File: config.mk
export PLATFORM = ihp-sg13g2
export DESIGN_NAME = mem_arbiter_flat
export DESIGN_NICKNAME = d
export VERILOG_FILES = /design/src/rtl/mem_pkg.sv /design/src/rtl/mem_arbiter_if.sv /design/src/rtl/mem_arb_pick.sv /design/src/rtl/mem_arbiter.sv /design/src/flat_wrapper.sv
export SDC_FILE = /design/constraint.sdc
export NUM_CORES = 1
export LEC_CHECK = 0
export ABC_AREA = 1
export BUFFER_PORTS_ARGS = -buffer_cell sg13g2_buf_2
export CORE_UTILIZATION = 48
export DETAILED_ROUTE_END_ITERATION = 7
export GPL_TIMING_DRIVEN = 0
export PLACE_DENSITY = 0.82
export SLEW_MARGIN = 20
export SYNTH_ARGS = -nofsm -noshare
export SYNTH_HDL_FRONTEND = slang
export SYNTH_SLANG_ARGS = --single-unit
export TNS_END_PERCENT = 1
File: constraint.sdc
create_clock -name clk -period 1.3 [get_ports clk]
set_input_delay 0 -clock clk [delete_from_list [all_inputs] [get_ports clk]]
set_output_delay 0 -clock clk [all_outputs]
set_load 0.01 [all_outputs]
File: src/rtl/mem_pkg.sv
// Definitions shared by the memory arbiter, the LSB and the byte-serial memory controller.
package mem_pkg;

  typedef enum logic [2:0] {
    ST_IDLE,
    ST_IC_BUSY,
    ST_LSB_BUSY,
    ST_IO_WAIT,
    ST_GAP
  } arb_state_e;

  typedef enum logic [2:0] {
    INSTY_LB  = 3'd0,
    INSTY_LH  = 3'd1,
    INSTY_LW  = 3'd2,
    INSTY_LBU = 3'd3,
    INSTY_LHU = 3'd4,
    INSTY_SB  = 3'd5,
    INSTY_SH  = 3'd6,
    INSTY_SW  = 3'd7
  } insty_e;

  localparam logic [1:0] IO_SEL_DEFAULT = 2'b11;

  function automatic logic is_store(input logic [2:0] insty);
    return insty inside {INSTY_SB, INSTY_SH, INSTY_SW};
  endfunction

  function automatic logic is_io(input logic [31:0] addr, input logic [1:0] io_sel = IO_SEL_DEFAULT);
    return addr[17:16] == io_sel;
  endfunction

endpackage

File: src/rtl/mem_arbiter_if.sv
// Handshake bundle between the two memory requesters, the arbiter and the memory controller.
interface mem_arbiter_if;

  logic        ic_req;
  logic [31:0] ic_addr;
  logic        ic_done;
  logic [31:0] ic_data;

  logic        lsb_req;
  logic [31:0] lsb_addr;
  logic [31:0] lsb_wdata;
  logic [2:0]  lsb_insty;
  logic        lsb_done;
  logic [31:0] lsb_rdata;

  logic        mc_ic_valid;
  logic [31:0] mc_ic_addr;
  logic        mc_ic_done;
  logic [31:0] mc_ic_data;

  logic        mc_lsb_valid;
  logic [31:0] mc_lsb_addr;
  logic [31:0] mc_lsb_wdata;
  logic [2:0]  mc_lsb_insty;
  logic        mc_lsb_done;
  logic [31:0] mc_lsb_data;

  // The arbiter sits on the slave side: it serves requesters and issues controller requests.
  modport slave (
    input  ic_req, ic_addr, lsb_req, lsb_addr, lsb_wdata, lsb_insty,
    input  mc_ic_done, mc_ic_data, mc_lsb_done, mc_lsb_data,
    output ic_done, ic_data, lsb_done, lsb_rdata,
    output mc_ic_valid, mc_ic_addr, mc_lsb_valid, mc_lsb_addr, mc_lsb_wdata, mc_lsb_insty
  );

  modport master (
    output ic_req, ic_addr, lsb_req, lsb_addr, lsb_wdata, lsb_insty,
    output mc_ic_done, mc_ic_data, mc_lsb_done, mc_lsb_data,
    input  ic_done, ic_data, lsb_done, lsb_rdata,
    input  mc_ic_valid, mc_ic_addr, mc_lsb_valid, mc_lsb_addr, mc_lsb_wdata, mc_lsb_insty
  );

endinterface

File: src/rtl/mem_arb_pick.sv
// Grant decision: LSB wins unless the ICache has waited through STARVE_MAX consecutive LSB grants.
module mem_arb_pick #(
  parameter int STARVE_MAX = 4,
  parameter int CNT_W      = 3
) (
  input  logic             ic_req,
  input  logic             lsb_req,
  input  logic [CNT_W-1:0] starve_cnt,
  output logic             grant_ic,
  output logic             grant_lsb
);

  always_comb begin
    grant_lsb = lsb_req && ((starve_cnt < CNT_W'(STARVE_MAX)) || !ic_req);
    grant_ic  = ic_req && !grant_lsb;
  end

endmodule

File: src/rtl/mem_arbiter.sv
// Transaction-level arbiter between ICache refill and LSB in front of the byte-serial memory controller.
module mem_arbiter
  import mem_pkg::*;
#(
  parameter int         STARVE_MAX = 4,
  parameter logic [1:0] IO_SEL     = IO_SEL_DEFAULT
) (
  input  logic          clk,
  input  logic          rst_n,
  input  logic          rdy,
  input  logic          jp_wrong,
  input  logic          io_buffer_full,
  mem_arbiter_if.slave  bus
);

  localparam int CNT_W = $clog2(STARVE_MAX + 1);

  arb_state_e       state;
  logic [CNT_W-1:0] starve_cnt;
  logic             grant_ic;
  logic             grant_lsb;
  logic             take_ic;
  logic             take_lsb;
  logic             lsb_to_io;
  logic             held_store;

  mem_arb_pick #(
    .STARVE_MAX (STARVE_MAX),
    .CNT_W      (CNT_W)
  ) u_pick (
    .ic_req     (bus.ic_req),
    .lsb_req    (bus.lsb_req),
    .starve_cnt (starve_cnt),
    .grant_ic   (grant_ic),
    .grant_lsb  (grant_lsb)
  );

  assign take_lsb   = (state == ST_IDLE) && !jp_wrong && grant_lsb;
  assign take_ic    = (state == ST_IDLE) && !jp_wrong && grant_ic;
  assign lsb_to_io  = is_store(bus.lsb_insty) && is_io(bus.lsb_addr, IO_SEL) && io_buffer_full;
  // A latched store has already committed, so a mispredict flush must not drop it.
  assign held_store = is_store(bus.mc_lsb_insty);

  always_ff @(posedge clk or negedge rst_n) begin
    if (!rst_n) begin
      starve_cnt <= '0;
    end else if (rdy) begin
      if (!bus.ic_req || take_ic) begin
        starve_cnt <= '0;
      end else if (take_lsb && (starve_cnt < CNT_W'(STARVE_MAX))) begin
        starve_cnt <= starve_cnt + CNT_W'(1);
      end
    end
  end

  always_ff @(posedge clk or negedge rst_n) begin
    if (!rst_n) begin
      state            <= ST_IDLE;
      bus.mc_ic_valid  <= 1'b0;
      bus.mc_ic_addr   <= '0;
      bus.mc_lsb_valid <= 1'b0;
      bus.mc_lsb_addr  <= '0;
      bus.mc_lsb_wdata <= '0;
      bus.mc_lsb_insty <= '0;
      bus.ic_done      <= 1'b0;
      bus.ic_data      <= '0;
      bus.lsb_done     <= 1'b0;
      bus.lsb_rdata    <= '0;
    end else if (rdy) begin
      bus.ic_done  <= 1'b0;
      bus.lsb_done <= 1'b0;
      unique case (state)
        ST_IDLE: begin
          if (take_lsb) begin
            bus.mc_lsb_addr  <= bus.lsb_addr;
            bus.mc_lsb_wdata <= bus.lsb_wdata;
            bus.mc_lsb_insty <= bus.lsb_insty;
            bus.mc_lsb_valid <= !lsb_to_io;
            state            <= lsb_to_io ? ST_IO_WAIT : ST_LSB_BUSY;
          end else if (take_ic) begin
            bus.mc_ic_addr  <= bus.ic_addr;
            bus.mc_ic_valid <= 1'b1;
            state           <= ST_IC_BUSY;
          end
        end
        ST_IC_BUSY: begin
          if (jp_wrong) begin
            bus.mc_ic_valid <= 1'b0;
            state           <= ST_IDLE;
          end else if (bus.mc_ic_done) begin
            bus.mc_ic_valid <= 1'b0;
            bus.ic_done     <= 1'b1;
            bus.ic_data     <= bus.mc_ic_data;
            state           <= ST_GAP;
          end
        end
        ST_LSB_BUSY: begin
          if (jp_wrong && !held_store) begin
            bus.mc_lsb_valid <= 1'b0;
            state            <= ST_IDLE;
          end else if (bus.mc_lsb_done) begin
            bus.mc_lsb_valid <= 1'b0;
            bus.lsb_done     <= 1'b1;
            bus.lsb_rdata    <= bus.mc_lsb_data;
            state            <= ST_GAP;
          end
        end
        ST_IO_WAIT: begin
          if (jp_wrong && !held_store) begin
            state <= ST_IDLE;
          end else if (!io_buffer_full) begin
            bus.mc_lsb_valid <= 1'b1;
            state            <= ST_LSB_BUSY;
          end
        end
        // One dead cycle so the controller can clear its byte-step counters.
        ST_GAP: begin
          state <= ST_IDLE;
        end
        default: begin
          state <= ST_IDLE;
        end
      endcase
    end
  end

endmodule

File: src/flat_wrapper.sv
// flat-port wrapper written by rule: the top's interface ports become plain ports
module mem_arbiter_flat import mem_pkg::*;
#(
  parameter int         STARVE_MAX = 4,
  parameter logic [1:0] IO_SEL     = IO_SEL_DEFAULT
)
  (clk, rst_n, rdy, jp_wrong, io_buffer_full, bus_ic_req, bus_ic_addr, bus_lsb_req, bus_lsb_addr, bus_lsb_wdata, bus_lsb_insty, bus_mc_ic_done, bus_mc_ic_data, bus_mc_lsb_done, bus_mc_lsb_data, bus_ic_done, bus_ic_data, bus_lsb_done, bus_lsb_rdata, bus_mc_ic_valid, bus_mc_ic_addr, bus_mc_lsb_valid, bus_mc_lsb_addr, bus_mc_lsb_wdata, bus_mc_lsb_insty);
  mem_arbiter_if bus_i ();
  input  logic clk;
  input  logic rst_n;
  input  logic rdy;
  input  logic jp_wrong;
  input  logic io_buffer_full;
  input wire logic [$bits(bus_i.ic_req)-1:0] bus_ic_req;
  input wire logic [$bits(bus_i.ic_addr)-1:0] bus_ic_addr;
  input wire logic [$bits(bus_i.lsb_req)-1:0] bus_lsb_req;
  input wire logic [$bits(bus_i.lsb_addr)-1:0] bus_lsb_addr;
  input wire logic [$bits(bus_i.lsb_wdata)-1:0] bus_lsb_wdata;
  input wire logic [$bits(bus_i.lsb_insty)-1:0] bus_lsb_insty;
  input wire logic [$bits(bus_i.mc_ic_done)-1:0] bus_mc_ic_done;
  input wire logic [$bits(bus_i.mc_ic_data)-1:0] bus_mc_ic_data;
  input wire logic [$bits(bus_i.mc_lsb_done)-1:0] bus_mc_lsb_done;
  input wire logic [$bits(bus_i.mc_lsb_data)-1:0] bus_mc_lsb_data;
  output wire logic [$bits(bus_i.ic_done)-1:0] bus_ic_done;
  output wire logic [$bits(bus_i.ic_data)-1:0] bus_ic_data;
  output wire logic [$bits(bus_i.lsb_done)-1:0] bus_lsb_done;
  output wire logic [$bits(bus_i.lsb_rdata)-1:0] bus_lsb_rdata;
  output wire logic [$bits(bus_i.mc_ic_valid)-1:0] bus_mc_ic_valid;
  output wire logic [$bits(bus_i.mc_ic_addr)-1:0] bus_mc_ic_addr;
  output wire logic [$bits(bus_i.mc_lsb_valid)-1:0] bus_mc_lsb_valid;
  output wire logic [$bits(bus_i.mc_lsb_addr)-1:0] bus_mc_lsb_addr;
  output wire logic [$bits(bus_i.mc_lsb_wdata)-1:0] bus_mc_lsb_wdata;
  output wire logic [$bits(bus_i.mc_lsb_insty)-1:0] bus_mc_lsb_insty;
  assign bus_i.ic_req = bus_ic_req;
  assign bus_i.ic_addr = bus_ic_addr;
  assign bus_i.lsb_req = bus_lsb_req;
  assign bus_i.lsb_addr = bus_lsb_addr;
  assign bus_i.lsb_wdata = bus_lsb_wdata;
  assign bus_i.lsb_insty = bus_lsb_insty;
  assign bus_i.mc_ic_done = bus_mc_ic_done;
  assign bus_i.mc_ic_data = bus_mc_ic_data;
  assign bus_i.mc_lsb_done = bus_mc_lsb_done;
  assign bus_i.mc_lsb_data = bus_mc_lsb_data;
  assign bus_ic_done = bus_i.ic_done;
  assign bus_ic_data = bus_i.ic_data;
  assign bus_lsb_done = bus_i.lsb_done;
  assign bus_lsb_rdata = bus_i.lsb_rdata;
  assign bus_mc_ic_valid = bus_i.mc_ic_valid;
  assign bus_mc_ic_addr = bus_i.mc_ic_addr;
  assign bus_mc_lsb_valid = bus_i.mc_lsb_valid;
  assign bus_mc_lsb_addr = bus_i.mc_lsb_addr;
  assign bus_mc_lsb_wdata = bus_i.mc_lsb_wdata;
  assign bus_mc_lsb_insty = bus_i.mc_lsb_insty;
  mem_arbiter #(.STARVE_MAX(STARVE_MAX), .IO_SEL(IO_SEL)) u_core (.clk(clk), .rst_n(rst_n), .rdy(rdy), .jp_wrong(jp_wrong), .io_buffer_full(io_buffer_full), .bus(bus_i));
endmodule
File: ihp-sg13g2_excerpts/config.mk
# From ihp-sg13g2/config.mk (excerpt)
# The design's config.mk overrides what is set with ?=.
export DONT_USE_CELLS += \
sg13g2_lgcp_1 \
sg13g2_sighold \
sg13g2_slgcp_1 \
sg13g2_dfrbp_2
export MIN_ROUTING_LAYER    ?= Metal2
export MAX_ROUTING_LAYER    ?= Metal5
File: ihp-sg13g2_excerpts/tech.lef
# From ihp-sg13g2/lef/sg13g2_tech.lef (excerpt)
LAYER Metal2
  TYPE ROUTING ;
  DIRECTION VERTICAL ;
  PITCH 0.48 ;
  WIDTH 0.20 ;
END Metal2
LAYER Metal3
  TYPE ROUTING ;
  DIRECTION HORIZONTAL ;
  PITCH 0.42 ;
  WIDTH 0.20 ;
END Metal3
LAYER Metal4
  TYPE ROUTING ;
  DIRECTION VERTICAL ;
  PITCH 0.48 ;
  WIDTH 0.20 ;
END Metal4
LAYER Metal5
  TYPE ROUTING ;
  DIRECTION HORIZONTAL ;
  PITCH 0.42 ;
  WIDTH 0.20 ;
END Metal5
# From ihp-sg13g2/lef/sg13g2_stdcell.lef (excerpt)
SITE CoreSite
  CLASS CORE ;
  SIZE 0.48 BY 3.78 ;
END CoreSite
File: ihp-sg13g2_excerpts/setRC.tcl
# From ihp-sg13g2/setRC.tcl (excerpt)
# Resistance in kohm and capacitance in pF, per um of wire. Final timing uses extracted values instead.
set_layer_rc -layer Metal2 -resistance 2.53519E-03 -capacitance 1.69121E-04
set_layer_rc -layer Metal3 -resistance 1.54329E-03 -capacitance 1.82832E-04
set_layer_rc -layer Metal4 -resistance 6.31424E-04 -capacitance 1.66454E-04
set_layer_rc -layer Metal5 -resistance 6.84051E-04 -capacitance 8.57431E-05
set_wire_rc -signal -resistance 2.07259E-03 -capacitance 1.73072E-04
set_wire_rc -clock -resistance 2.48603E-03 -capacitance 1.44812E-04
File: ihp-sg13g2_excerpts/cells.lib
/* Excerpt of the cell library that the flow read, with its values unchanged. It holds, for a
   selection of cell families, the type with the most total area after synthesis (run 1). It also
   covers part of the worst setup path after synthesis (run 1). Delay tables are given for some arcs
   of that path. Further tables are examples, with their first few index points only. Other cells,
   attributes and tables are omitted. */
/* ihp-sg13g2/lib/sg13g2_stdcell_typ_1p20V_25C.lib */
library (sg13g2_stdcell_typ_1p20V_25C) {
  delay_model : table_lookup;
  capacitive_load_unit (1,pf);
  leakage_power_unit : "1pW";
  time_unit : "1ns";
  voltage_unit : "1V";
  nom_temperature : 25;
  nom_voltage : 1.2;
  operating_conditions (sg13g2_stdcell_typ_1p20V_25C) {
    process : 1;
    temperature : 25;
    voltage : 1.2;
  }
  lu_table_template (TIMING_DELAY_7x7ds1) {
    variable_1 : input_net_transition;
    variable_2 : total_output_net_capacitance;
  }
  power_lut_template (passive_POWER_7x1ds1) {
    variable_1 : input_transition_time;
  }
  cell (sg13g2_buf_8) {
    area : 23.5872;
    cell_leakage_power : 692.69;
    pin (X) {
      direction : "output";
      function : "A";
      timing () {
        related_pin : "A";
        timing_sense : positive_unate;
        timing_type : combinational;
        cell_rise (TIMING_DELAY_7x7ds1) {
          index_1 ("0.0186, 0.0966, 0.174, 0.3294, 0.6408, 1.263, 2.5074");
          index_2 ("0.001, 0.1872, 0.312, 0.5184, 0.864, 1.44, 2.4");
          values ( \
            "0.0558704, 0.128711, 0.172578, 0.244419, 0.365035, 0.565099, 0.898737", \
            "0.0936785, 0.167695, 0.211413, 0.283443, 0.403843, 0.604508, 0.938082", \
            "0.118276, 0.194256, 0.23788, 0.309986, 0.430223, 0.630608, 0.964049", \
            "0.153844, 0.234287, 0.277558, 0.348997, 0.468887, 0.668695, 1.00243", \
            "0.202884, 0.292883, 0.335451, 0.406911, 0.526009, 0.725633, 1.05896", \
            "0.269509, 0.377137, 0.419155, 0.489546, 0.608051, 0.806617, 1.13888", \
            "0.359444, 0.487487, 0.536873, 0.606497, 0.725066, 0.923544, 1.25452" \
          );
        }
      }
    }
    pin (A) {
      direction : "input";
      capacitance : 0.00856578;
    }
  }
  cell (sg13g2_dfrbpq_1) {
    area : 48.9888;
    cell_leakage_power : 510.516;
    pin (Q) {
      direction : "output";
      function : "IQ";
      timing () {
        related_pin : "CLK";
        timing_sense : non_unate;
        timing_type : rising_edge;
        cell_fall (TIMING_DELAY_7x7ds1) {
          index_1 ("0.0186, 0.0966, 0.174, 0.3294, 0.6408, 1.263, 2.5074");
          index_2 ("0.001, 0.0234, 0.039, 0.0648, 0.108, 0.18, 0.3");
          values ( \
            "0.154285, 0.209118, 0.243731, 0.300859, 0.396453, 0.555453, 0.820278", \
            "0.191894, 0.246853, 0.281603, 0.338701, 0.434144, 0.593605, 0.857955", \
            "0.217177, 0.272107, 0.306819, 0.363899, 0.459339, 0.618299, 0.883161", \
            "0.253708, 0.308658, 0.343414, 0.400468, 0.495945, 0.654813, 0.919667", \
            "0.304544, 0.359502, 0.394272, 0.451322, 0.546755, 0.705678, 0.97054", \
            "0.373717, 0.428682, 0.463415, 0.520528, 0.615938, 0.774976, 1.03977", \
            "0.460282, 0.51517, 0.549932, 0.607023, 0.702482, 0.861511, 1.12629" \
          );
        }
      }
    }
    pin (CLK) {
      direction : "input";
      capacitance : 0.00276968;
      internal_power () {
        rise_power (passive_POWER_7x1ds1) {
          index_1 ("0.0186, 0.0966");
          values ( \
            "0.0110468, 0.0106605" \
          );
        }
      }
    }
    pin (D) {
      direction : "input";
      capacitance : 0.00141962;
    }
    pin (RESET_B) {
      direction : "input";
      capacitance : 0.00508666;
    }
    ff (IQ,IQN) {
      clear : "RESET_B'";
      clocked_on : "CLK";
      next_state : "D";
    }
  }
  cell (sg13g2_mux2_1) {
    area : 18.144;
    cell_leakage_power : 246.339;
    pin (X) {
      direction : "output";
      function : "(!S*A0)+(S*A1)";
    }
    pin (A0) {
      direction : "input";
      capacitance : 0.00278055;
    }
    pin (A1) {
      direction : "input";
      capacitance : 0.00288461;
    }
    pin (S) {
      direction : "input";
      capacitance : 0.00505031;
    }
  }
  cell (sg13g2_nor2b_2) {
    area : 12.7008;
    pin (Y) {
      direction : "output";
      function : "!(A+!B_N)";
      timing () {
        related_pin : "A";
        timing_sense : negative_unate;
        timing_type : combinational;
        cell_rise (TIMING_DELAY_7x7ds1) {
          index_1 ("0.0186, 0.0966, 0.174, 0.3294, 0.6408, 1.263, 2.5074");
          index_2 ("0.001, 0.0468, 0.078, 0.1296, 0.216, 0.36, 0.6");
          values ( \
            "0.0307219, 0.166918, 0.257092, 0.405377, 0.653767, 1.06762, 1.75655", \
            "0.0513053, 0.202243, 0.292557, 0.441398, 0.690123, 1.10406, 1.79484", \
            "0.0617032, 0.235822, 0.327424, 0.476224, 0.724669, 1.13937, 1.82792", \
            "0.0761514, 0.293664, 0.394833, 0.548381, 0.797729, 1.21153, 1.90119", \
            "0.0947806, 0.380969, 0.505954, 0.681406, 0.944173, 1.36145, 2.05083", \
            "0.118572, 0.500238, 0.662401, 0.883606, 1.19224, 1.64553, 2.34493", \
            "0.148311, 0.654464, 0.874507, 1.16672, 1.56439, 2.11179, 2.89584" \
          );
        }
      }
    }
    pin (A) {
      direction : "input";
      capacitance : 0.00567165;
    }
    pin (B_N) {
      direction : "input";
      capacitance : 0.00268047;
    }
  }
}
# Cells and area after synthesis (run 1), for the excerpt's cell types
# synth_cells_by_type
cell	count	area_um2
dfrbpq_1	173	8475.1
mux2_1	158	2866.8
buf_8	9	212.3
nor2b_2	2	25.4
other types (19)	102	1068.7
all cells	444	12648.2

# Worst setup path after synthesis (run 1), arc by arc
# OpenSTA, ideal clock, no wires.
# synth_launch
kind	reg2reg
launch_clock_arrival_ns	0.0000
# synth_path_arcs
cell	arc	edge_in_out	in_slew_ns	load_pF	arc_delay_ns
dfrbpq_1	CLK -> Q	rise -> fall	0.0000	0.0223	0.1974
nor2_2	B -> Y	fall -> rise	0.0755	0.0088	0.0732
nand2_2	A -> Y	rise -> fall	0.0633	0.0144	0.0727
nor2_2	B -> Y	fall -> rise	0.0613	0.0149	0.0892
nand2_2	A -> Y	rise -> fall	0.0843	0.0114	0.0723
nor2b_2	A -> Y	fall -> rise	0.0568	0.0087	0.0649
buf_8	A -> X	rise -> rise	0.0602	0.0696	0.1031
buf_8	A -> X	rise -> rise	0.0490	0.0510	0.0903
mux2_1	S -> X	rise -> fall	0.0397	0.0014	0.1489
# synth_path_end
arrival_time_ns	0.9119
required_ns	1.1782
setup_slack_ns	0.2663

==> metrics.cfg, run 1 <==
[routing]
drc = 0
drt_iter0_drc = 441
first_pass_iters = 4
dr_total_vias = 6150
finalWirelength_um = 39090
routedWlPerCell_um = 36.74
ant_nets = 0
via_per_inst = 5.780

[power_and_ir_drop]
total_power_uw = 22480
pwr-share-clk_pct = 24.4
power_density_nw_per_um2 = 1093
irDropWorstVdd_uv = 12120
switching_share_pct = 23.11
leakagePower_uw = 0.5849
p_sw_uw = 5195
pwr-share-seq_pct = 51.5
intPower_uw = 17280
p_comb_share_pct = 24.1

[final_layout]
multi_input_comb_area_um2 = 3578
fillers = 747
diodes = 0
layoutNonFillerInstCount = 1064
drive_gt1_share_pct = 41.54
seqCellArea_um2 = 8479
area_growth_pct = 62.60
nNetsFinal = 1225

[floorplan]
core_area_um2 = 25680
die-area_um2 = 38940
taps = 0
start_util_pct = 49.25
num_rows = 42
fp.dieH_um = 197.3
die_w_um = 197.3
io_pins = 339

[status]
status = finished, violations left
failed_checks = fanout limit

[clock_tree]
clockRootBuffer = buf_8
clock_latency_ns = 0.37
cts_made_buffers = 49
clock-sinks = 173
clock_path_buffers = 3
cts_tree = built
cts.clk_slew.worst_paths_ns = 0.03
htree_num_levels = 5

[synth]
synth-seq-cells = 173
synth_common_cells = 173 x dfrbpq_1, 158 x mux2_1, 20 x nand2_1, 14 x inv_1, 10 x nor2_1
yosys_warnings = 1
synth_top_area_cell = dfrbpq_1
avgSynthCellArea_um2 = 28.49
yosysMostFrequentCell = dfrbpq_1
syn-cell-area_um2 = 12650
synth_ff_type = dfrbpq_1
syn-num-nets = 616
synth_cells = 444
yosys-top-cells-area = dfrbpq_1 67%, mux2_1 23%, buf_8 1.7%, buf_16 1.4%, nand2_1 1.1%
seq_area_frac_synth_pct = 67.01
ys_types = 23
synth_top_area_share_pct = 67.01

[setup_path]
max_stage_delay_ns = 0.21
crit_chain = nor2_2 -> nand2_2 -> nor2_2 -> nand2_2 -> nor2b_2 -> buf_8 -> buf_8 -> buf_4 -> mux2_1
critPathTopFamily = simple AND/OR/NAND/NOR gates
critical_path_buf_inv_count = 3
worst-setup-path-type = reg2reg
startpoint_type = flip-flop
endpoint_kind = flip-flop
critPathSlowestCell = dfrbpq_2
arrival_ns = 1.49
cp_max_fo = 8
required_ns = 1.55

[global_route]
gr-total-overflow = 0
grt.total_usage_pct = 12.88
antenna_found_initial = 0
grt_start_max_net_pins = 17
grt_pass1_vias = 6488
grt_pass1_wl_um = 55300

[sta]
timing.final.max_slew_violations = 0
worst_pin_slew_ns = 0.2749
max_freq_mhz = 807.4
setup_violations = 0
finalCritPeriodShare_pct = 95.27
drv_fanout = 1
fin_crit_ns = 1.238
clock-skew-final_ns = 0.007104
max-slew-margin-rel_pct = 89.04
hold_viol_final = 0

[hold_path]
hp-class = in2reg

[place]
gp_congestion = 0.6175
dp.cells = 828
hpwl_um = 24480
port_buffers = 337

[job]
cap_violations = 0

final cells by class:
class                      instances  area share [%]
buffer                            21           2.453
clock buffer                      49           7.314
clock inverter                    13          0.3441
inverter                          16          0.4411
multi-input combinational        234           17.40
sequential                       173           41.23
timing repair buffer             558           30.82
final timing paths:
check,cells after the start,slack (ns),endpoint,startpoint
max,9,0.06,u_core.bus.mc_lsb_addr[13]$_DFFE_PN0P_,u_core.state[2]$_DFFE_PN0P_
min,5,0.03,u_core.starve_cnt[1]$_DFFE_PN0P_,bus_lsb_req
max reg2reg,9,0.06,u_core.bus.mc_lsb_addr[13]$_DFFE_PN0P_,u_core.state[2]$_DFFE_PN0P_
min reg2reg,2,0.29,u_core.bus.mc_lsb_valid$_DFFE_PN0P_,u_core.bus.mc_lsb_valid$_DFFE_PN0P_
max in group asynchronous,6,0.37,u_core.bus.mc_lsb_wdata[5]$_DFFE_PN0P_,rst_n
min in group asynchronous,3,0.15,u_core.bus.mc_lsb_addr[5]$_DFFE_PN0P_,rst_n
metal layers:
metal   global-route usage (%)  wire length, µm  up-vias
Metal3                   17.70            15640      176
Metal1                       -                -     2922
Metal2                   35.23            22160     3052
Metal5                       0                0        -
Metal4                  0.6499             1293        0
power by group through the flow:
stage / registers [µW] / clock network, µW / logic [µW]
global placement: 11400 / 0 / 4680
CTS: 11400 / 5430 / 5170
detailed placement: 11500 / 0 / 4800
global route: 11700 / 5730 / 5730
finish: 11600 / 5480 / 5420
floorplan: 11800 / 0 / 1760
cell usage in the layout, fill, tap and decap left out, drive strengths merged:
cell	Yosys	routed
nand2	26	26
mux2	161	161
nand2b	2	2
nand3	8	8
buf	21	460
o21ai	9	9
inv	16	29
nor2	13	13
nor2b	4	4
nand4	2	2
nor3	1	1
a21o	1	1
nor4	1	1
dlygate4sd3	0	168
a21oi	6	6
dfrbpq	173	173
cells by family after synthesis:
logic type	share of synthesized area [%]
AOI/OAI and AO/OA	1.176
buffers and inverters	4.705
DFF	67.01
muxes	23.14
and+or+nand+nor	3.974
metrics by stage:
step	setup slack (ns)	utilization, %	TNS [ns]	area [µm²]	hold WS [ns]
global placement	-0.9078	61.16	-147.00	15710	0.1674
detailed placement	-0.1445	62.48	-6.868	16050	0.1529
floorplan	0.2663	-	0	12650	0.09701
CTS	0.01647	79.50	0	20420	0.0006020
finish	0.06150	80.08	0	20570	0.02548
global route	-0.006522	80.08	-0.02777	20570	0.03077
flip-flops by register name, indices dropped and copies added (netlist names):
name / count
u_core.bus.ic_data: 32
u_core.bus.ic_done: 1
u_core.bus.lsb_done: 1
u_core.bus.lsb_rdata: 32
u_core.bus.mc_ic_addr: 32
u_core.bus.mc_ic_valid: 1
u_core.bus.mc_lsb_addr: 32
u_core.bus.mc_lsb_insty: 3
u_core.bus.mc_lsb_valid: 1
u_core.bus.mc_lsb_wdata: 32
u_core.starve_cnt: 3
u_core.state: 3
worst min-delay path, delay by kind of cell:
family	cells	cell delay, ns
compound gates	2	0.15
buf+inv	1	0.06
simple gates	2	0.12
repair_timing:
| action | 4_1_cts | 5_1_grt |
|---|---|---|
| hold buffers | 168 | 0 |
| pin swaps | 1 | 2 |
| gates cloned | 0 | 0 |
| resized for setup | 19 | 18 |
| setup endpoints to repair | 103 | 126 |
| setup buffers | 0 | 6 |
| hold endpoints to repair | 170 | 0 |
Power figures use the tool's default switching activity.
==> run 2: changes to the inputs <==
--- a/config.mk
+++ b/config.mk
@@ -7,12 +7,12 @@
 export LEC_CHECK = 0
 export ABC_AREA = 1
 export BUFFER_PORTS_ARGS = -buffer_cell sg13g2_buf_2
-export CORE_UTILIZATION = 48
+export CORE_UTILIZATION = 40
 export DETAILED_ROUTE_END_ITERATION = 7
 export GPL_TIMING_DRIVEN = 0
-export PLACE_DENSITY = 0.82
+export PLACE_DENSITY = 0.7
+export SKIP_CTS_REPAIR_TIMING = 1
 export SLEW_MARGIN = 20
 export SYNTH_ARGS = -nofsm -noshare
 export SYNTH_HDL_FRONTEND = slang
 export SYNTH_SLANG_ARGS = --single-unit
-export TNS_END_PERCENT = 1
==> metrics.cfg, run 2 (synthesized netlist as in run 1, its figures left out) <==
[hold_path]
hp-class = in2reg  ; unchanged
hold_depth = 5  ; unchanged
hold_start = bus_lsb_req  ; unchanged

[floorplan]
core_area_um2 = 30800  ; was 25680 µm²
die_w_um = 212.8  ; was 197.3 µm
taps = 0  ; unchanged
start_util_pct = 41.07  ; was 49.25%
num_rows = 46  ; was 42
io_pins = 339  ; unchanged
fp.dieH_um = 212.8  ; was 197.3 µm
die-area_um2 = 45290  ; was 38940 µm²

[final_layout]
diodes = 0  ; unchanged
area_growth_pct = 62.11  ; was 62.60%
drive_gt1_share_pct = 41.58  ; was 41.54%
nNetsFinal = 1224  ; was 1225
layout_commonest_cell = buf_2  ; unchanged
design_area_um2 = 20500  ; was 20570 µm²
mostFrequentLayoutCells = 341 x buf_2, 171 x dfrbpq_1, 167 x dlygate4sd3_1  ; was 341 x buf_2, 171 x dfrbpq_1, 168 x dlygate4sd3_1

[setup_path]
startpoint_type = flip-flop  ; unchanged
arrival_ns = 1.48  ; was 1.49 ns
worst-setup-path-type = reg2reg  ; unchanged
path_depth = 9  ; unchanged
cp_max_fo = 8  ; unchanged
r2r-start = u_core.state[2]$_DFFE_PN0P_  ; unchanged
critical_path_buf_inv_count = 3  ; unchanged
max_stage_delay_ns = 0.21  ; about the same
crit_chain = nor2_2 -> nand2_2 -> nor2_2 -> nand2_2 -> nor2b_2 -> buf_8 -> buf_8 -> buf_4 -> mux2_1  ; unchanged
critPathSlowestCell = dfrbpq_2  ; unchanged
critPathLaunch = u_core.state[2]$_DFFE_PN0P_  ; unchanged
rrSetupSlack_ns = 0.06  ; about the same
endpoint_kind = flip-flop  ; unchanged
critPathTopFamily = simple AND/OR/NAND/NOR gates  ; unchanged
required_ns = 1.54  ; was 1.55 ns
ff2ff_path_depth = 9  ; unchanged

[routing]
via_per_inst = 5.528  ; was 5.780
ant_nets = 0  ; unchanged
drc = 0  ; unchanged
first_pass_iters = 4  ; unchanged
finalWirelength_um = 35770  ; was 39090 µm
drt_iter0_drc = 291  ; was 441
dr_total_vias = 5876  ; was 6150
routedWlPerCell_um = 33.65  ; was 36.74 µm

[sta]
setup_violations = 0  ; unchanged
max-slew-margin-rel_pct = 89.53  ; was 89.04%
timing.final.max_slew_violations = 0  ; unchanged
setup_tns_ns = 0  ; unchanged
hold_viol_final = 0  ; unchanged
max_freq_mhz = 808.3  ; was 807.4 MHz
drv_fanout = 1  ; unchanged
setup_slack_ns = 0.06279  ; was 0.06150 ns
finalCritPeriodShare_pct = 95.17  ; was 95.27%
fin_crit_ns = 1.237  ; was 1.238 ns
clock-skew-final_ns = 0.005492  ; was 0.007104 ns
worst_pin_slew_ns = 0.2626  ; was 0.2749 ns

[global_route]
gr-total-overflow = 0  ; unchanged
grt_pass1_wl_um = 43390  ; was 55300 µm
grt_start_max_net_pins = 17  ; unchanged
grt.total_usage_pct = 8.628  ; was 12.88%
grt_pass1_vias = 5610  ; was 6488
antenna_found_initial = 0  ; unchanged

[clock_tree]
cts.clk_slew.worst_paths_ns = 0.03  ; about the same
clockRootBuffer = buf_8  ; unchanged
clock-sinks = 173  ; unchanged
clock_latency_ns = 0.37  ; about the same
clock_path_buffers = 3  ; unchanged
cts_tree = built  ; unchanged
htree_num_levels = 5  ; unchanged
cts_made_buffers = 49  ; unchanged

[place]
hpwl_um = 24760  ; was 24480 µm
port_buffers = 337  ; unchanged
pre_cts_ws_ns = -0.1349  ; was -0.1445 ns
postPlaceCellArea_um2 = 16050  ; about the same
gp_congestion = 0.5922  ; was 0.6175

[power_and_ir_drop]
total_power_uw = 22150  ; was 22480 µW
power_density_nw_per_um2 = 1080  ; was 1093 nW/µm²
leakagePower_uw = 0.8868  ; was 0.5849 µW
irDropWorstVdd_uv = 15180  ; was 12120 µV

[status]
failed_checks = fanout limit  ; unchanged
status = finished, violations left  ; unchanged

[job]
cap_violations = 0  ; unchanged

## run 2: cell types whose count changed in the layout (fill, tap and decap cells not counted)
cell           before  now
buf_4              14   19
buf_8              48   43
dlygate4sd3_1     168  167
## run 2: power by group
part | total [µW] | internal [µW] | switching, µW
Clock | 5450 | 3680 | 1770
Combinational | 5250 | 3020 | 2230
Sequential | 11500 | 10600 | 890
## run 2: routing by layer
metal	track usage (%)	wire [µm]	up-vias
Metal5	0	0	-
Metal2	21.30	20100	2852
Metal4	0	873	0
Metal3	13.95	14790	104
Metal1	-	-	2920
## run 2: worst paths after layout
path	end
min in group asynchronous	u_core.bus.mc_lsb_wdata[27]$_DFFE_PN0P_
worst min-delay path	u_core.starve_cnt[1]$_DFFE_PN0P_
worst max register to register	u_core.bus.mc_lsb_wdata[15]$_DFFE_PN0P_
worst max-delay path	u_core.bus.mc_lsb_wdata[15]$_DFFE_PN0P_
worst min register to register	u_core.bus.mc_lsb_valid$_DFFE_PN0P_
max in group asynchronous	u_core.bus.ic_data[11]$_DFFE_PN0P_
## run 2: cell type report
cell class,count,area [µm²]
Clock buffer,49,1504
Fill cell,1253,10290
Clock inverter,13,70.76
Timing Repair Buffer,557,6278
Multi-Input combinational cell,234,3578
Sequential cell,173,8479
Inverter,16,90.72
Buffer,21,504.4
## run 2: per-stage QoR
step	cells	hold WS, ns	util (%)
2_1_floorplan	444	0.09701	-
3_3_place_gp	781	0.1701	51.00
3_5_place_dp	829	0.1485	52.13
4_1_cts	891	-0.2393	57.24
5_1_grt	1063	0.005623	66.58
6_report	1063	0.005769	66.58
## run 2: tightest hold or removal path, cell delays in order
cell and delay [ns]:
buf_2 0.06, a21oi_1 0.07, nand2_2 0.05, a21oi_1 0.07, nor2_1 0.06
==> run 3: changes to the inputs <==
==> constraint.sdc (replaced) <==
create_clock -name clk -period 1.2 [get_ports clk]
set_input_delay 0 -clock clk [delete_from_list [all_inputs] [get_ports clk]]
set_output_delay 0 -clock clk [all_outputs]
set_load 0.01 [all_outputs]
==> metrics.cfg, run 3 (synthesized netlist as in run 1, its figures left out) <==
[status]
status = finished, violations left  ; unchanged
failed_checks = fanout limit, setup timing  ; was fanout limit

[sta]
setup_tns_ns = -0.02023  ; was 0 ns
hold_viol_final = 0  ; unchanged
finalCritPeriodShare_pct = 101.4  ; was 95.17%
setup_slack_ns = -0.01702  ; was 0.06279 ns
max-slew-margin-rel_pct = 89.91  ; was 89.53%
clock-skew-final_ns = 0.004607  ; was 0.005492 ns
drv_fanout = 1  ; unchanged
fin_crit_ns = 1.217  ; was 1.237 ns
grt_setup_unrepaired = yes
setup_violations = 4  ; was 0
worst_pin_slew_ns = 0.2530  ; was 0.2626 ns
timing.final.max_slew_violations = 0  ; unchanged
hold_ws_ns = 0.04415  ; was 0.005769 ns
max_freq_mhz = 821.7  ; was 808.3 MHz

[hold_path]
min_to = u_core.bus.mc_lsb_valid$_DFFE_PN0P_  ; was u_core.starve_cnt[1]$_DFFE_PN0P_
hp-class = in2reg  ; unchanged
hold_start = bus_mc_lsb_done  ; was bus_lsb_req
hold_depth = 7  ; was 5

[power_and_ir_drop]
irDropWorstVdd_uv = 12690  ; was 15180 µV
total_power_uw = 24210  ; was 22150 µW
leakagePower_uw = 0.8668  ; was 0.8868 µW
power_density_nw_per_um2 = 1150  ; was 1080 nW/µm²

[setup_path]
endpoint_kind = flip-flop  ; unchanged
crit_top_cell = buf_8
max_stage_delay_ns = 0.20  ; was 0.21 ns
ff2ff_path_depth = 9  ; unchanged
critical_path_buf_inv_count = 3  ; unchanged
arrival_ns = 1.46  ; was 1.48 ns
r2r-start = u_core.state[2]$_DFFE_PN0P_  ; unchanged
required_ns = 1.44  ; was 1.54 ns
rrSetupSlack_ns = -0.02  ; was 0.06 ns
worst-setup-path-type = reg2reg  ; unchanged
crit_chain = nor2_2 -> nand2_2 -> nor2_2 -> nand2_2 -> nor2b_2 -> buf_8 -> buf_8 -> buf_8 -> mux2_1  ; was nor2_2 -> nand2_2 -> nor2_2 -> nand2_2 -> nor2b_2 -> buf_8 -> buf_8 -> buf_4 -> mux2_1
critPathSlowestCell = dfrbpq_2  ; unchanged
startpoint_type = flip-flop  ; unchanged
r2r_end = u_core.bus.mc_lsb_wdata[15]$_DFFE_PN0P_  ; unchanged
cp_max_fo = 8  ; unchanged
critPathTopFamily = simple AND/OR/NAND/NOR gates  ; unchanged

[clock_tree]
clock_path_buffers = 3  ; unchanged
clock_latency_ns = 0.37  ; about the same
clockRootBuffer = buf_8  ; unchanged
cts_made_buffers = 49  ; unchanged
cts.clk_slew.worst_paths_ns = 0.03  ; about the same
cts_tree = built  ; unchanged
clock-sinks = 173  ; unchanged
htree_num_levels = 5  ; unchanged

[final_layout]
nNetsFinal = 1243  ; was 1224
design_area_um2 = 21050  ; was 20500 µm²
diodes = 0  ; unchanged
layout_commonest_cell = buf_2  ; unchanged
drive_gt1_share_pct = 41.31  ; was 41.58%
area_growth_pct = 66.45  ; was 62.11%
mostFrequentLayoutCells = 337 x buf_2, 170 x dfrbpq_1, 167 x dlygate4sd3_1  ; was 341 x buf_2, 171 x dfrbpq_1, 167 x dlygate4sd3_1
finish.utilization_pct = 68.36  ; was 66.58%

[floorplan]
die-area_um2 = 45290  ; unchanged
die_w_um = 212.8  ; unchanged
io_pins = 339  ; unchanged
taps = 0  ; unchanged
fp.dieH_um = 212.8  ; unchanged
core_area_um2 = 30800  ; unchanged
start_util_pct = 41.07  ; unchanged
num_rows = 46  ; unchanged

[place]
gp_congestion = 0.5922  ; unchanged
port_buffers = 337  ; unchanged
postPlaceCellArea_um2 = 16050  ; unchanged
hpwl_um = 24760  ; unchanged

[global_route]
grt_pass1_wl_um = 43390  ; unchanged
grt.total_usage_pct = 8.628  ; unchanged
gr-total-overflow = 0  ; unchanged
grt_pass1_vias = 5610  ; unchanged
grt_start_max_net_pins = 17  ; unchanged
antenna_found_initial = 0  ; unchanged

[routing]
wl_metal2_um = 20630  ; was 20100 µm
drc = 0  ; unchanged
top_layer_used = Metal4  ; unchanged
drt_iter0_drc = 289  ; was 291
routedWlPerCell_um = 33.28  ; was 33.65 µm
metal4_length_um = 724  ; was 873 µm
wl_metal3_um = 14660  ; was 14790 µm
via_per_inst = 5.470  ; was 5.528
ant_nets = 0  ; unchanged
dr_total_vias = 5919  ; was 5876
first_pass_iters = 5  ; was 4
finalWirelength_um = 36010  ; was 35770 µm

[job]
cap_violations = 0  ; unchanged

## run 3: changes by cell type in the layout (fill, tap and decap cells not counted), sizes merged
cell	change
buf	+19
## run 3: layout make-up
cell class                 instances  area (µm²)
sequential                       173        8481
timing repair buffer             576        6722
clock buffer                      49        1504
multi-input combinational        234        3587
inverter                          16       94.35
clock inverter                    13       70.76
fill                            1222        9745
buffer                            21       593.3
## run 3: worst max-delay path by stage
stage / start / endpoint / slack [ns] / cells past startpoint
after CTS: u_core.state[2]$_DFFE_PN0P_ / u_core.starve_cnt[2]$_DFFE_PN0P_ / -0.25 / 10
after floorplan: u_core.state[2]$_DFFE_PN0P_ / u_core.bus.mc_lsb_addr[10]$_DFFE_PN0P_ / 0.17 / 8
final: u_core.state[2]$_DFFE_PN0P_ / u_core.bus.mc_lsb_wdata[15]$_DFFE_PN0P_ / -0.02 / 9
after global routing: u_core.state[2]$_DFFE_PN0P_ / u_core.bus.mc_lsb_wdata[15]$_DFFE_PN0P_ / -0.07 / 9
after detailed placement: u_core.state[2]$_DFFE_PN0P_ / u_core.bus.mc_lsb_addr[7]$_DFFE_PN0P_ / -0.23 / 9
after global placement: rst_n / u_core.bus.mc_lsb_wdata[12]$_DFFE_PN0P_ / -1.06 / 1
## run 3: routing by layer
| layer | vias up | global-route usage, % |
|---|---|---|
| Metal2 | 2856 | 21.30 |
| Metal4 | 0 | 0 |
| Metal5 | - | 0 |
| Metal1 | 2964 | - |
| Metal3 | 99 | 13.95 |
## run 3: power breakdown
group,total [µW],switching [µW],internal [µW]
Combinational,5890,2460,3430
Sequential,12400,970,11400
Clock,5900,1910,3990
## run 3: worst reg2reg max path: cells and delay by family, from the launching register on
family	cells	stage delay [ns]
simple gates	5	0.41
buf+inv	3	0.29
flops	1	0.20
mux	1	0.17
## run 3: through the flow
| stage | worst slack [ns] | cells |
|---|---|---|
| final | -0.01702 | 1082 |
| after detailed placement | -0.2349 | 829 |
| after CTS | -0.2514 | 891 |
| after floorplan | 0.1663 | 444 |
| after global placement | -1.058 | 781 |
| after global routing | -0.06979 | 1082 |
